$ cat src/rtl/tbu_timing_pkg.sv
// Shared timing definitions for the tbu frame/slot/symbol grid generator.
// Holds the grid constants, the lock-state encoding and small helpers.
package tbu_timing_pkg;

    localparam int SYM_PER_SLOT     = 14;
    localparam int MISS_MAX_DEFAULT = 3;
    localparam int RESYNC_CNT_W     = 8;

    typedef enum logic [1:0] {
        IDLE     = 2'd0,
        LOCKED   = 2'd1,
        HOLDOVER = 2'd2
    } tim_state_e;

    function automatic logic [RESYNC_CNT_W-1:0] sat_inc(input logic [RESYNC_CNT_W-1:0] v);
        return (v == {RESYNC_CNT_W{1'b1}}) ? v : v + RESYNC_CNT_W'(1);
    endfunction

endpackage

$ cat src/rtl/frame_sym_timing_gen_if.sv
// Timing-grid output bundle: strobes, indices and lock status sent to the
// PUSCH dim-reduce datapath.
interface frame_sym_timing_gen_if #(
    parameter int SLOT_W = 8,
    parameter int SFN_W  = 10
);
    logic              o_frame_head;
    logic              o_slot_head;
    logic              o_sym_head;
    logic [3:0]        o_sym_idx;
    logic [SLOT_W-1:0] o_slot_idx;
    logic [SFN_W-1:0]  o_sfn;
    logic              o_locked;
    logic              o_resync;
    logic [7:0]        o_resync_cnt;

    modport master (
        output o_frame_head, o_slot_head, o_sym_head,
        output o_sym_idx, o_slot_idx, o_sfn,
        output o_locked, o_resync, o_resync_cnt
    );

    modport slave (
        input o_frame_head, o_slot_head, o_sym_head,
        input o_sym_idx, o_slot_idx, o_sfn,
        input o_locked, o_resync, o_resync_cnt
    );
endinterface

$ cat src/rtl/frame_sym_timing_gen_sym_grid_cnt.sv
// Sample/symbol/slot counters of the NR grid. Counts while enabled, can be
// forced to (0,0,0), and flags the terminal cycle of a symbol, slot and frame.
module sym_grid_cnt
    import tbu_timing_pkg::*;
#(
    parameter int CNT_W  = 16,
    parameter int SLOT_W = 8
) (
    input  logic              clk,
    input  logic              rst,
    input  logic              en,
    input  logic              load_zero,
    input  logic [CNT_W-1:0]  sym_len_long,
    input  logic [CNT_W-1:0]  sym_len_norm,
    input  logic [SLOT_W-1:0] slots_per_frame,
    output logic [3:0]        sym_idx,
    output logic [SLOT_W-1:0] slot_idx,
    output logic              sym_end,
    output logic              slot_end,
    output logic              frame_end
);

    localparam logic [3:0] LAST_SYM = 4'(SYM_PER_SLOT - 1);

    logic [CNT_W-1:0] sample_cnt;
    logic [CNT_W-1:0] sym_len;

    always_comb begin
        sym_len   = (sym_idx == 4'd0) ? sym_len_long : sym_len_norm;
        sym_end   = (sample_cnt == sym_len - CNT_W'(1));
        slot_end  = sym_end && (sym_idx == LAST_SYM);
        frame_end = slot_end && (slot_idx == slots_per_frame - SLOT_W'(1));
    end

    // NOTE: counters are sequential state, so only non-blocking assignments here.
    always_ff @(posedge clk) begin
        if (rst || load_zero) begin
            sample_cnt <= '0;
            sym_idx    <= '0;
            slot_idx   <= '0;
        end else if (en) begin
            if (sym_end) begin
                sample_cnt <= '0;
                if (slot_end) begin
                    sym_idx  <= '0;
                    slot_idx <= frame_end ? '0 : slot_idx + SLOT_W'(1);
                end else begin
                    sym_idx <= sym_idx + 4'd1;
                end
            end else begin
                sample_cnt <= sample_cnt + CNT_W'(1);
            end
        end
    end

endmodule

$ cat src/rtl/frame_sym_timing_gen.sv
// Flywheel NR timing generator: locks to the clean internal frame head,
// realigns on off-grid heads and drops to holdover when heads stop arriving.
module frame_sym_timing_gen
    import tbu_timing_pkg::*;
#(
    parameter int CNT_W    = 16,
    parameter int SLOT_W   = 8,
    parameter int SFN_W    = 10,
    parameter int MISS_MAX = MISS_MAX_DEFAULT
) (
    input  logic                   clk,
    input  logic                   rst,
    input  logic                   i_int_head,
    input  logic [CNT_W-1:0]       i_sym_len_long,
    input  logic [CNT_W-1:0]       i_sym_len_norm,
    input  logic [SLOT_W-1:0]      i_slots_per_frame,
    frame_sym_timing_gen_if.master tim
);

    localparam int                MISS_W    = $clog2(MISS_MAX + 1);
    localparam logic [MISS_W-1:0] MISS_LAST = MISS_W'(MISS_MAX - 1);
    localparam logic [MISS_W-1:0] MISS_TOP  = MISS_W'(MISS_MAX);

    tim_state_e state, state_next;

    logic [CNT_W-1:0]        long_sh, norm_sh;
    logic [SLOT_W-1:0]       slots_sh;
    logic [MISS_W-1:0]       miss_cnt, miss_next;
    logic [SFN_W-1:0]        sfn_q;
    logic [RESYNC_CNT_W-1:0] resync_cnt_q;
    logic                    frame_head_q, slot_head_q, sym_head_q;
    logic                    locked_q, resync_q;

    logic                    running;
    logic                    accept, frame_start, resync_evt;
    logic                    slot_strobe, sym_strobe;
    logic [3:0]              sym_idx;
    logic [SLOT_W-1:0]       slot_idx;
    logic                    sym_end, slot_end, frame_end;

    assign running = (state != IDLE);

    sym_grid_cnt #(
        .CNT_W  (CNT_W),
        .SLOT_W (SLOT_W)
    ) u_grid (
        .clk             (clk),
        .rst             (rst),
        .en              (running),
        .load_zero       (accept),
        .sym_len_long    (long_sh),
        .sym_len_norm    (norm_sh),
        .slots_per_frame (slots_sh),
        .sym_idx         (sym_idx),
        .slot_idx        (slot_idx),
        .sym_end         (sym_end),
        .slot_end        (slot_end),
        .frame_end       (frame_end)
    );

    always_ff @(posedge clk) begin
        if (rst) state <= IDLE;
        else     state <= state_next;
    end

    // NOTE: every output of this block gets a default first so no path infers a latch.
    always_comb begin
        state_next  = state;
        miss_next   = miss_cnt;
        accept      = 1'b0;
        frame_start = 1'b0;
        resync_evt  = 1'b0;
        case (state)
            IDLE: begin
                if (i_int_head) begin
                    state_next  = LOCKED;
                    accept      = 1'b1;
                    frame_start = 1'b1;
                    miss_next   = '0;
                end
            end
            LOCKED, HOLDOVER: begin
                if (i_int_head) begin
                    // A head in the natural wrap cycle is on-grid and never counts as a resync.
                    state_next  = LOCKED;
                    accept      = 1'b1;
                    frame_start = 1'b1;
                    resync_evt  = !frame_end;
                    miss_next   = '0;
                end else if (frame_end) begin
                    frame_start = 1'b1;
                    if (miss_cnt != MISS_TOP) miss_next = miss_cnt + MISS_W'(1);
                    if (miss_cnt >= MISS_LAST) state_next = HOLDOVER;
                end
            end
            default: state_next = IDLE;
        endcase
        slot_strobe = frame_start || (running && slot_end);
        sym_strobe  = frame_start || (running && sym_end);
    end

    always_ff @(posedge clk) begin
        if (rst) begin
            long_sh      <= '0;
            norm_sh      <= '0;
            slots_sh     <= '0;
            miss_cnt     <= '0;
            sfn_q        <= '0;
            resync_cnt_q <= '0;
            frame_head_q <= 1'b0;
            slot_head_q  <= 1'b0;
            sym_head_q   <= 1'b0;
            locked_q     <= 1'b0;
            resync_q     <= 1'b0;
        end else begin
            if (frame_start) begin
                long_sh  <= i_sym_len_long;
                norm_sh  <= i_sym_len_norm;
                slots_sh <= i_slots_per_frame;
                // The first lock out of IDLE defines frame 0 rather than advancing it.
                sfn_q    <= (state == IDLE) ? '0 : sfn_q + SFN_W'(1);
            end
            if (resync_evt) resync_cnt_q <= sat_inc(resync_cnt_q);
            miss_cnt     <= miss_next;
            frame_head_q <= frame_start;
            slot_head_q  <= slot_strobe;
            sym_head_q   <= sym_strobe;
            locked_q     <= (state == LOCKED);
            resync_q     <= resync_evt;
        end
    end

    assign tim.o_frame_head = frame_head_q;
    assign tim.o_slot_head  = slot_head_q;
    assign tim.o_sym_head   = sym_head_q;
    assign tim.o_sym_idx    = sym_idx;
    assign tim.o_slot_idx   = slot_idx;
    assign tim.o_sfn        = sfn_q;
    assign tim.o_locked     = locked_q;
    assign tim.o_resync     = resync_q;
    assign tim.o_resync_cnt = resync_cnt_q;

endmodule

$ cat src/flat_wrapper.sv
// flat-port wrapper written by rule: the top's interface ports become plain ports
module frame_sym_timing_gen_flat import tbu_timing_pkg::*;
#(
    parameter int CNT_W    = 16,
    parameter int SLOT_W   = 8,
    parameter int SFN_W    = 10,
    parameter int MISS_MAX = MISS_MAX_DEFAULT
)
  (clk, rst, i_int_head, i_sym_len_long, i_sym_len_norm, i_slots_per_frame, tim_o_frame_head, tim_o_slot_head, tim_o_sym_head, tim_o_sym_idx, tim_o_slot_idx, tim_o_sfn, tim_o_locked, tim_o_resync, tim_o_resync_cnt);
  frame_sym_timing_gen_if #(.SLOT_W(SLOT_W), .SFN_W(SFN_W)) tim_i ();
  input  logic clk;
  input  logic rst;
  input  logic i_int_head;
  input  logic [CNT_W-1:0] i_sym_len_long;
  input  logic [CNT_W-1:0] i_sym_len_norm;
  input  logic [SLOT_W-1:0] i_slots_per_frame;
  output wire logic [$bits(tim_i.o_frame_head)-1:0] tim_o_frame_head;
  output wire logic [$bits(tim_i.o_slot_head)-1:0] tim_o_slot_head;
  output wire logic [$bits(tim_i.o_sym_head)-1:0] tim_o_sym_head;
  output wire logic [$bits(tim_i.o_sym_idx)-1:0] tim_o_sym_idx;
  output wire logic [$bits(tim_i.o_slot_idx)-1:0] tim_o_slot_idx;
  output wire logic [$bits(tim_i.o_sfn)-1:0] tim_o_sfn;
  output wire logic [$bits(tim_i.o_locked)-1:0] tim_o_locked;
  output wire logic [$bits(tim_i.o_resync)-1:0] tim_o_resync;
  output wire logic [$bits(tim_i.o_resync_cnt)-1:0] tim_o_resync_cnt;
  assign tim_o_frame_head = tim_i.o_frame_head;
  assign tim_o_slot_head = tim_i.o_slot_head;
  assign tim_o_sym_head = tim_i.o_sym_head;
  assign tim_o_sym_idx = tim_i.o_sym_idx;
  assign tim_o_slot_idx = tim_i.o_slot_idx;
  assign tim_o_sfn = tim_i.o_sfn;
  assign tim_o_locked = tim_i.o_locked;
  assign tim_o_resync = tim_i.o_resync;
  assign tim_o_resync_cnt = tim_i.o_resync_cnt;
  frame_sym_timing_gen #(.CNT_W(CNT_W), .SLOT_W(SLOT_W), .SFN_W(SFN_W), .MISS_MAX(MISS_MAX)) u_core (.clk(clk), .rst(rst), .i_int_head(i_int_head), .i_sym_len_long(i_sym_len_long), .i_sym_len_norm(i_sym_len_norm), .i_slots_per_frame(i_slots_per_frame), .tim(tim_i));
endmodule
$ cat config.mk
export PLATFORM = asap7
export DESIGN_NAME = frame_sym_timing_gen_flat
export DESIGN_NICKNAME = d
export VERILOG_FILES = /design/src/rtl/tbu_timing_pkg.sv /design/src/rtl/frame_sym_timing_gen_if.sv /design/src/rtl/frame_sym_timing_gen_sym_grid_cnt.sv /design/src/rtl/frame_sym_timing_gen.sv /design/src/flat_wrapper.sv
export SDC_FILE = /design/constraint.sdc
export NUM_CORES = 1
export LEC_CHECK = 0
export BUFFER_PORTS_ARGS = -buffer_cell BUFx2_ASAP7_75t_R
export CAP_MARGIN = 10
export CORE_MARGIN = 0.5
export CORE_UTILIZATION = 53
export CORNER = BC
export DETAILED_ROUTE_END_ITERATION = 10
export PLACE_DENSITY = 0.87
export SYNTH_ARGS = -nofsm -noshare
export SYNTH_HDL_FRONTEND = slang
export SYNTH_SLANG_ARGS = --single-unit
$ cat constraint.sdc
# times in ps, capacitances in fF
create_clock -name clk -period 300 [get_ports clk]
set_input_delay 75 -clock clk [delete_from_list [all_inputs] [get_ports clk]]
set_output_delay 75 -clock clk [all_outputs]
set_load 2 [all_outputs]
==> key figures, run 1 <==
Die
  – Full die area: 174 sq um
  – Cell Rows: 45
  – Die X: 13.2 um
  – IO Pins: 78
  – Die Y: 13.2 um
  – Core area: 148 sq um
  – Starting Density: 53.4%

Place
  – HPWL reported at the end of detailed placement: 1240 um
  – Placed Cells: 837
  – Final GP Congestion: 0.561
  – Setup WS pre-CTS: -50.9 ps
  – IO Port Bufs: 77

Critical path
  – Crit path DAT: 393 ps
  – Critical Path Fanout Max: 26
  – CP Data Required Time: 338 ps
  – Crit-path slowest cell: DFFHQNx1
  – Crit path cell chain: AND4x1 -> BUFx6f -> BUFx6f -> OR3x1 -> AND4x1 -> XNOR2x2 -> AND4x1 -> OA211x2 -> AND5x2 -> OAI21x1 -> BUFx6f -> OR5x1 -> AOI21x1
  – Crit. End Element: flop
  – Type of the worst setup path: flop to flop
  – Crit path max-delay family: simple AND/OR/NAND/NOR gates
  – Crit path launch type: flop
  – Largest stage delay on the critical path: 43 ps
  – CP Buf/Inv Count: 3

STA
  – Final Max Slew Viols: 0
  – Worst slew margin: 80.2%
  – RSZ-0062 raised after global routing: yes
  – Final TNS setup: -4134 ps
  – Setup Skew: 3.94 ps
  – Final period util: 118%
  – Post-route setup slack: -54.6 ps
  – Hold Vio Cnt, Final: 0
  – Max Freq: 2820 MHz
  – Min Clock Period, post-route: 355 ps
  – Fin Hold WS: 42.9 ps
  – Setup violations, final: 94
  – Measured slew at the worst slew-check pin: 63.5 ps

GRT
  – Total track usage: 12.7%
  – Vias in the first global route: 6301
  – First-pass GRT wire length: 2890 um
  – Largest net degree at the start of global routing: 61
  – Total gr overflow: 0

Synthesis
  – Synth unique cells: 35
  – Avg Cell Area, Syn: 0.126 sq um
  – Post-synthesis cell count: 624
  – Post-Syn Area: 78.8 sq um
  – Yosys reg bits: 95
  – Primary FF master, synth: DFFHQNx1
  – Ys Warns: 1
  – Syn_nets: 667
  – Seq/Total Area, Yosys: 35.2%
  – Ys async rst share: 0%

Power
  – PwrDens: 11000 nW/um^2
  – Total power: 1.10 mW
  – P_leak: 74.4 nW
  – Peak supply drop: 3400 uV
  – Clk pwr share: 29.1%
  – Psw: 0.311 mW
  – Internal Pwr Total: 0.789 mW
  – Switch share: 28.3%
  – Reg power frac: 46.6%
  – Combinational share of power: 24.3%

Layout
  – Layout cell share with drive strength beyond 1: 49.7%
  – Antenna cells: 0
  – Final net count: 833
  – Cell Count, Final, Fillers Out: 885
  – P&R area growth vs syn: 26.7%
  – Filler cell count: 630
  – Most common cell after layout, fill and taps aside: DFFHQNx1
  – Most frequent cells in the layout: 95 x DFFHQNx1, 79 x BUFx3, 78 x BUFx2

Routing
  – Via count: 6433
  – Final Routed Wirelength: 1830 um
  – Final ANT Viol Nets: 0
  – 1st-pass router iterations: 4
  – Via/cell ratio: 7.27
  – Initial DRC count: 103
  – DRC errors left: 0
  – WL/cell: 2.07 um

Min path
  – Worst hold path class: input pin to flop

Clock network
  – CTS sink cnt: 95
  – CTS Buf Count: 9
  – Clock Latency Late Sink: 50 ps
  – Clock buffer depth: 2
  – CTS tree: built
  – Clock transition at path regs: 23 ps
  – H-tree depth: 3
  – Cts hold-fix bufs: 0
  – Root Buffer Master: BUFx4

Flow run
  – # Max-Cap Violations: 0

Run status
  – Status: complete, but fails checks
  – Violated checks: negative setup slack
[routing by layer]
metal | track usage, % | wire length [um] | vias to the layer above
M2 | 25.6 | 589 | 3457
M4 | 2.92 | 170 | 75
M5 | 3.88 | 52 | 0
M3 | 28.8 | 1020 | 405
M7 | 0 | 0 | -
M6 | 0 | 0 | 0
M1 | - | - | 2496
[state kept, by name, summed over array words and instances, names as in the netlist]
register / count
u_core.long_sh: 16
u_core.norm_sh: 16
u_core.u_grid.sample_cnt: 16
u_core.tim.o_sfn: 10
u_core.slots_sh: 8
u_core.tim.o_resync_cnt: 8
u_core.u_grid.slot_idx: 8
u_core.u_grid.sym_idx: 4
u_core.miss_cnt: 2
u_core.state: 2
u_core.tim.o_frame_head: 1
u_core.tim.o_locked: 1
u_core.tim.o_resync: 1
u_core.tim.o_slot_head: 1
u_core.tim.o_sym_head: 1
[worst paths after layout]
path         slack (ps)                  end  depth (start not counted)                startpoint
min reg2reg          48  u_core.tim.o_sfn[9]                          2       u_core.tim.o_sfn[9]
max                 -55  u_core.tim.o_sfn[9]                         13  u_core.u_grid.sym_idx[3]
min                  43   u_core.slots_sh[2]                          2      i_slots_per_frame[2]
max reg2reg         -55  u_core.tim.o_sfn[9]                         13  u_core.u_grid.sym_idx[3]
[power groups by stage]
stage | clock network, mW | registers (mW) | logic, mW
global placement | 0 | 0.531 | 0.232
detailed placement | 0 | 0.531 | 0.236
global route | 0.333 | 0.514 | 0.275
floorplan | 0 | 0.532 | 0.180
CTS | 0.321 | 0.512 | 0.256
finish | 0.320 | 0.513 | 0.267
[cells in the mapped netlist (6+ instances only)]
library cell	instances	share of area (%)
OR5x1	6	0.89
DFFHQNx1	95	35
AND2x2	26	2.9
AND3x1	38	4.2
OAI21x1	14	2.1
OA21x2	19	2.5
INVx1	65	3.6
AND4x1	17	2.2
XNOR2x2	23	4.7
AOI21x1	14	2.1
OR3x1	32	3.6
AND5x1	6	0.89
NOR2x1	9	1.0
OA211x2	54	8.0
AO21x1	21	2.3
BUFx2	19	1.8
XOR2x2	11	2.2
OR4x1	15	1.9
OR2x2	34	3.8
BUFx3	8	0.89
NAND2x1	70	7.8
[cell families after synthesis]
logic type | count (synthesis) | synth area share (%)
flip-flops | 95 | 35.2
AO/OA/AOI/OAI | 132 | 18.7
AND/OR/NAND/NOR | 265 | 31.9
XOR/XNOR | 35 | 7.15
buffers and inverters | 97 | 7.11
[worst reg2reg max path: cells and delay by family, from the launching register on]
| kind | cells | stage delay (ps) |
|---|---|---|
| xor+xnor | 1 | 23 |
| buf+inv | 3 | 62 |
| compound gates | 3 | 46 |
| flops | 1 | 43 |
| simple gates | 6 | 169 |
[through the flow]
stage,utilization [%],instance area (sq um)
6_report,67.6,99.8
4_1_cts,66.9,98.8
3_5_place_dp,62.6,92.4
2_1_floorplan,-,79.6
3_3_place_gp,62.6,92.4
5_1_grt,67.6,99.8
[repair_timing]
item,in CTS,in global routing
gates cloned,9,1
pin swaps,24,33
gates resized for setup,32,16
setup endpoints to repair,94,94
setup buffers,21,2
[cell type report]
| type | instances | area, sq um | area share (%) |
|---|---|---|---|
| multi-input cells | 433 | 46.9 | 47.0 |
| inverters | 65 | 2.86 | 2.86 |
| flip-flops and latches | 95 | 27.7 | 27.7 |
| well taps | 90 | 2.62 | 2.63 |
| clock inverters | 4 | 0.598 | 0.599 |
| clock buffers | 12 | 1.59 | 1.59 |
| repair buffers | 186 | 17.6 | 17.6 |
Power figures use the tool's default switching activity.
==> run 2, diff against run 1 <==
--- a/config.mk
+++ b/config.mk
@@ -6,11 +6,11 @@
 export NUM_CORES = 1
 export LEC_CHECK = 0
-export BUFFER_PORTS_ARGS = -buffer_cell BUFx2_ASAP7_75t_R
 export CAP_MARGIN = 10
 export CORE_MARGIN = 0.5
-export CORE_UTILIZATION = 53
+export CORE_UTILIZATION = 55
 export CORNER = BC
 export DETAILED_ROUTE_END_ITERATION = 10
-export PLACE_DENSITY = 0.87
+export DONT_BUFFER_PORTS = 1
+export PLACE_DENSITY = 0.85
 export SYNTH_ARGS = -nofsm -noshare
 export SYNTH_HDL_FRONTEND = slang
==> constraint.sdc (replaced) <==
# times in ps, capacitances in fF
create_clock -name clk -period 300 [get_ports clk]
set_input_delay 75 -clock clk [delete_from_list [all_inputs] [get_ports clk]]
set_output_delay 75 -clock clk [all_outputs]
set_load 0.5 [all_outputs]
==> key figures, run 2 (synthesis gave the netlist of run 1 again) <==
Run status
  – Status: complete, but fails checks
  – Violated checks: negative setup slack

Clock network
  – Clock buffer depth: 2 (unchanged)
  – CTS Buf Count: 9 (unchanged)
  – Root Buffer Master: BUFx4
  – Clock Latency Late Sink: 49 ps (about the same)
  – CTS sink cnt: 95 (unchanged)
  – Clock transition at path regs: 21 ps (-2 ps)
  – Cts hold-fix bufs: 0 (unchanged)
  – CTS tree: built
  – H-tree depth: 3 (unchanged)

Die
  – Die X: 13.0 um (-1.7%)
  – IO Pins: 78 (unchanged)
  – Core area: 141 sq um (-4.4%)
  – Starting Density: 55.8% (+2.5 points)
  – Die Y: 13.0 um (-1.7%)
  – Cell Rows: 44 (-2.2%)
  – Full die area: 168 sq um (-3.4%)

Min path
  – Count of cells along the worst hold path: 1 (-1)
  – Worst hold path class: input pin to flop

Place
  – Setup WS pre-CTS: -48.7 ps (+2.16 ps)
  – Final GP Congestion: 0.586 (+4.4%)
  – HPWL reported at the end of detailed placement: 1200 um (-2.9%)
  – IO Port Bufs: 0 (-100%)

GRT
  – Largest net degree at the start of global routing: 35 (-43%)
  – First-pass GRT wire length: 2620 um (-9.5%)
  – Total gr overflow: 0 (unchanged)
  – Vias in the first global route: 5683 (-9.8%)
  – Total track usage: 12.3% (-0.46 points)

STA
  – Post-route setup slack: -45.9 ps (+8.74 ps)
  – Setup violations, final: 94 (unchanged)
  – Measured slew at the worst slew-check pin: 56.2 ps (-7.28 ps)
  – Setup Skew: 3.34 ps (-0.595 ps)
  – Max Freq: 2890 MHz (+2.5%)
  – Min Clock Period, post-route: 346 ps (-8.74 ps)
  – Final Max Slew Viols: 0 (unchanged)
  – RSZ-0062 raised after global routing: yes
  – Final period util: 115% (-2.9 points)
  – Fin Hold WS: 16.5 ps (-26.4 ps)
  – Worst slew margin: 82.4% (+2.3 points)
  – Hold Vio Cnt, Final: 0 (unchanged)

Routing
  – Routed wl M3: 860 um (-15%)
  – Via count: 5882 (-8.6%)
  – Final Routed Wirelength: 1630 um (-11%)
  – WL/cell: 2.06 um (-0.17%)
  – Initial DRC count: 139 (+35%)
  – M4 wire len: 173 um (+1.8%)
  – Via/cell ratio: 7.43 (+2.2%)
  – DRC errors left: 0 (unchanged)
  – Final ANT Viol Nets: 0 (unchanged)
  – 1st-pass router iterations: 5 (+1)
  – M2 Routed Length: 543 um (-7.8%)

Power
  – P_leak: 65.2 nW (-12%)
  – Peak supply drop: 3360 uV (-1.2%)
  – PwrDens: 11200 nW/um^2 (+2.1%)

Critical path
  – Crit path DAT: 387 ps (-6 ps)
  – Crit-path slowest cell: DFFHQNx1
  – FF-to-FF path depth: 14 (+1)
  – Critical Path Fanout Max: 8 (-69%)
  – R2R setup slack: -46 ps (+9 ps)
  – Crit path launch type: flop
  – Type of the worst setup path: flop to flop
  – CP Data Required Time: 341 ps (+3 ps)
  – Crit. End Element: flop
  – Crit path cell chain: AND4x1 -> BUFx6f -> BUFx6f -> NAND2x2 -> AO22x2 -> OR5x1 -> OR3x1 -> OA211x2 -> AND5x2 -> OAI21x1 -> BUFx6f -> BUFx10 -> BUFx3 -> OA211x2
  – Critical Path Most Common Cell: BUFx6f
  – Largest stage delay on the critical path: 42 ps (about the same)

Layout
  – Layout cell share with drive strength beyond 1: 41.3% (-8.4 points)
  – P&R area growth vs syn: 14.8%
  – Leading registers by flop count: u_core.long_sh: 16 flops, u_core.norm_sh: 16 flops, u_core.u_grid.sample_cnt: 16 flops
  – Most frequent cells in the layout: 95 x DFFHQNx1, 76 x BUFx3, 66 x NAND2x1
  – Filler cell count: 649 (+3.0%)
  – Antenna cells: 0 (unchanged)
  – Most common cell after layout, fill and taps aside: DFFHQNx1
  – Final net count: 743 (-11%)

Flow run
  – # Max-Cap Violations: 0 (unchanged)
[run 2: changes by cell type in the layout (fill, tap and decap cells not counted), moves of 3 or more]
cell | before | now
BUFx2 | 78 | 3
NAND2x1 | 55 | 66
NAND2x2 | 15 | 4
BUFx6f | 20 | 13
BUFx12f | 7 | 1
BUFx3 | 79 | 76
[run 2: layer usage]
metal,track usage (%),vias to the layer above,part of all wire (%)
M2,26.3,3122,33
M1,-,2317,-
M6,0,0,0
M5,3.70,0,3.4
M3,26.5,366,53
M4,2.87,77,11
M7,0,-,0
[run 2: path summary, 6_finish.rpt]
kind	startpoint	end
max	u_core.u_grid.sym_idx[1]	u_core.long_sh[10]
min	rst	u_core.tim.o_sfn[3]
max reg2reg	u_core.u_grid.sym_idx[1]	u_core.long_sh[10]
min reg2reg	u_core.tim.o_sfn[9]	u_core.tim.o_sfn[9]
[run 2: through the flow]
stage                     power (mW)  utilization, %  cell area (sq um)  std cells  TNS [ps]
after floorplan                0.711               -               79.6        624     -2383
after global placement         0.741            61.5               86.8        762     -3110
after detailed placement       0.745            61.5               86.8        762     -3461
after CTS                       1.02            64.1               90.4        792     -3201
after global routing            1.04            64.1               90.4        792     -4128
final                           1.02            64.1               90.4        792     -3440
[run 2: area by class of cell]
class                   instances  area [sq um]  share of cell area [%]
clock inverters                 2         0.175                   0.193
flip-flops and latches         95          27.7                    30.6
clock buffers                  13          1.41                    1.56
inverters                      65          2.84                    3.14
repair buffers                 95          9.43                    10.4
multi-input cells             434          46.3                    51.2
well taps                      88          2.57                    2.84
[run 2: worst max-delay path: cells and delay by family (launching register included)]
kind                   cells  cell delay [ps]
AO/OA/AOI/OAI              4               84
buffers and inverters      5               85
flip-flops                 1               42
AND/OR/NAND/NOR            5              122
[run 2: repair_timing]
item                       CTS  global route
pin swaps                    9             5
setup buffers                8             0
setup endpoints to repair   92            94
cloned                       7             0
gates resized for setup     15             0
[run 2: power breakdown]
group / switching, mW / total, mW / internal, mW
sequential: 0.0160 / 0.513 / 0.497
clock: 0.161 / 0.276 / 0.115
combinational: 0.101 / 0.228 / 0.127
total: 0.278 / 1.02 / 0.739
==> run 3, diff against run 2 <==
--- a/config.mk
+++ b/config.mk
@@ -6,8 +6,10 @@
 export NUM_CORES = 1
 export LEC_CHECK = 0
+export ABC_AREA = 1
 export CAP_MARGIN = 10
 export CORE_MARGIN = 0.5
 export CORE_UTILIZATION = 55
 export CORNER = BC
+export CTS_CLUSTER_SIZE = 20
 export DETAILED_ROUTE_END_ITERATION = 10
 export DONT_BUFFER_PORTS = 1
==> constraint.sdc (replaced) <==
# times in ps, capacitances in fF
create_clock -name clk -period 300 [get_ports clk]
set_input_delay 75 -clock clk [delete_from_list [all_inputs] [get_ports clk]]
set_output_delay 75 -clock clk [all_outputs]
set_load 5 [all_outputs]
==> key figures, run 3 <==
Run status
  – Status: complete, but fails checks
  – Violated checks: negative setup slack

Layout
  – Most common cell after layout, fill and taps aside: BUFx3
  – P&R area growth vs syn: 17.7%
  – Final net count: 1097 (+48%)
  – Layout cell share with drive strength beyond 1: 28.1% (-13 points)
  – Antenna cells: 0 (unchanged)
  – Final core utilization: 65.8% (+1.7 points)
  – Finished Cell Area: 131 sq um (+45%)
  – Most frequent cells in the layout: 143 x BUFx3, 132 x OAI21x1, 130 x INVx1
  – Leading registers by flop count: u_core.long_sh: 16 flops, u_core.norm_sh: 16 flops, u_core.u_grid.sample_cnt: 16 flops
  – Cell Count, Final, Fillers Out: 1163 (+47%)

Clock network
  – Cts hold-fix bufs: 0 (unchanged)
  – Clock buffer depth: 2 (unchanged)
  – CTS sink cnt: 95 (unchanged)
  – Clock Latency Late Sink: 53 ps (+4 ps)
  – H-tree depth: 3 (unchanged)
  – Root Buffer Master: BUFx4
  – CTS tree: built
  – CTS Buf Count: 9 (unchanged)
  – Clock transition at path regs: 27 ps (+6 ps)

Die
  – Die Y: 15.2 um (+17%)
  – Starting Density: 55.9% (+0.088 points)
  – Core area: 199 sq um (+41%)
  – IO Pins: 78 (unchanged)
  – Die X: 15.2 um (+17%)
  – Full die area: 231 sq um (+38%)
  – Cell Rows: 52 (+18%)

STA
  – Final Max Slew Viols: 0 (unchanged)
  – Hold Vio Cnt, Final: 0 (unchanged)
  – Measured slew at the worst slew-check pin: 180 ps (+124 ps)
  – Post-route setup slack: -68.8 ps (-22.9 ps)
  – Final period util: 123% (+7.6 points)
  – Setup violations, final: 94 (unchanged)
  – Setup Skew: 5.21 ps (+1.87 ps)
  – Max Freq: 2710 MHz (-6.2%)
  – Fin Hold WS: 12.3 ps (-4.21 ps)
  – RSZ-0062 raised after global routing: yes
  – Min Clock Period, post-route: 369 ps (+22.9 ps)
  – Worst slew margin: 43.7% (-39 points)

Place
  – IO Port Bufs: 0 (unchanged)
  – Final GP Congestion: 0.570 (-2.7%)
  – HPWL reported at the end of detailed placement: 1720 um (+43%)
  – Placed Cells: 1131 (+48%)
  – Setup WS pre-CTS: -71.6 ps (-22.9 ps)
  – Dpl cell area: 125 sq um (+44%)

Routing
  – Initial DRC count: 106 (-24%)
  – 1st-pass router iterations: 4 (-1)
  – Final ANT Viol Nets: 0 (unchanged)
  – Final Routed Wirelength: 2190 um (+34%)
  – Via/cell ratio: 6.91 (-7.0%)
  – Via count: 8034 (+37%)
  – WL/cell: 1.88 um (-8.8%)
  – DRC errors left: 0 (unchanged)

Synthesis
  – Seq/Total Area, Yosys: 25.0% (-10 points)
  – Primary FF master, synth: DFFHQNx1
  – Ys Warns: 1 (unchanged)
  – Count leader, synth: INVx1
  – Cell taking the most area after synthesis: DFFHQNx1
  – Synth area leaders: DFFHQNx1 25%, OAI21x1 14%, AOI21x1 9.6%
  – Yosys top cell area share: 25.0% (-10 points)
  – Syn_nets: 959 (+44%)
  – Yosys reg bits: 95 (unchanged)
  – Post-synthesis cell count: 916 (+47%)
  – Synth unique cells: 32 (-8.6%)
  – Post-synth top cells: 133 x INVx1, 132 x OAI21x1, 95 x DFFHQNx1, 91 x AOI21x1, 91 x NAND2x1
  – Post-Syn Area: 111 sq um (+41%)
  – Ys async rst share: 0% (unchanged)
  – Avg Cell Area, Syn: 0.121 sq um (-4.0%)

Power
  – Peak supply drop: 3580 uV (+6.7%)
  – PwrDens: 10300 nW/um^2 (-8.7%)
  – P_leak: 89.4 nW (+37%)

Critical path
  – Crit. End Element: flop
  – Start point of the critical path: u_core.u_grid.sym_idx[0]
  – Largest stage delay on the critical path: 47 ps (+5 ps)
  – Crit path DAT: 407 ps (+20 ps)
  – Crit path launch type: flop
  – Reg2reg start: u_core.u_grid.sym_idx[0]
  – Crit path cell chain: NAND2x2 -> BUFx6f -> BUFx3 -> OAI21x1 -> OAI21x1 -> NOR2x1 -> NAND2x1 -> NOR2x1 -> BUFx3 -> NAND3x1 -> AOI21x1 -> NOR2x1 -> NAND2x1 -> NOR3x1 -> NAND3x1 -> AOI21x1 -> BUFx3 -> BUFx12f -> NAND3x1 -> AOI21x1
  – Type of the worst setup path: flop to flop
  – CP Data Required Time: 338 ps (-3 ps)
  – Critical Path Fanout Max: 18 (+10)
  – Crit-path slowest cell: DFFHQNx1

Flow run
  – # Max-Cap Violations: 0 (unchanged)

GRT
  – Vias in the first global route: 7825 (+38%)
  – Total gr overflow: 0 (unchanged)
  – First-pass GRT wire length: 3600 um (+37%)
  – Total track usage: 12.0% (-0.27 points)
  – Largest net degree at the start of global routing: 65 (+86%)

Min path
  – Beginning of the worst hold path: rst
  – Worst hold path class: input pin to flop
==> run 3: cell types whose count changed after synthesis, sizes merged, moves of 53 or more <==
cell   change
AOI21     +77
INV       +69
NAND3     +61
NOR2      +83
OA211     -53
OAI21    +118
==> run 3: final cells by class <==
class	instances	area, sq um
Tap cell	104	3.03
Fill cell	815	68.0
Multi-Input combinational cell	642	74.0
Timing Repair Buffer	172	17.1
Inverter	134	5.92
Sequential cell	95	27.7
Clock buffer	10	1.36
Clock inverter	6	1.57
==> run 3: repair_timing <==
item                                    4_1_cts  5_1_grt
endpoints found under the setup margin       94       94
pin swaps                                     5        5
gates cloned                                  1        1
setup buffers                                11        3
resized for setup                            20        3
==> run 3: final timing paths <==
| path | to | slack [ps] | cells past startpoint |
|---|---|---|---|
| setup / recovery | u_core.tim.o_sfn[1] | -69 | 20 |
| hold / removal | u_core.tim.o_sfn[3] | 12 | 1 |
| setup reg to reg | u_core.tim.o_sfn[1] | -69 | 20 |
| hold reg to reg | u_core.u_grid.slot_idx[4] | 45 | 1 |
==> run 3: layer usage <==
| layer | vias to the layer above | routed length (um) | track usage, % |
|---|---|---|---|
| M1 | 3255 | - | - |
| M2 | 4346 | 759 | 25.4 |
| M3 | 365 | 1160 | 25.9 |
| M4 | 68 | 192 | 3.70 |
| M5 | 0 | 75 | 3.34 |
| M6 | 0 | 0 | 0 |
| M7 | - | 0 | 0 |
==> run 3: logic make-up after synthesis <==
logic type | count (synthesis) | synth area share (%)
AND/OR/NAND/NOR | 336 | 32.3
AO/OA/AOI/OAI | 257 | 26.6
buffers and inverters | 179 | 9.00
XOR/XNOR | 49 | 7.08
flip-flops | 95 | 25.0
==> run 3: power breakdown <==
group	switching (mW)	internal, mW
registers	0.0132	0.496
clock network	0.214	0.145
logic	0.261	0.213
total	0.489	0.854
==> run 3: worst max-delay path: cells and delay by family (launching register included) <==
kind,cells,cell delay [ps]
AND/OR/NAND/NOR,10,134
flip-flops,1,47
buffers and inverters,5,98
AO/OA/AOI/OAI,5,62
==> run 3: metrics by stage <==
stage                     TNS (ps)  total power [mW]
final                        -5373              1.34
after global routing         -6588              1.37
after CTS                    -4796              1.33
after detailed placement     -5790             0.974
after global placement       -5518             0.969
after floorplan              -5061             0.876
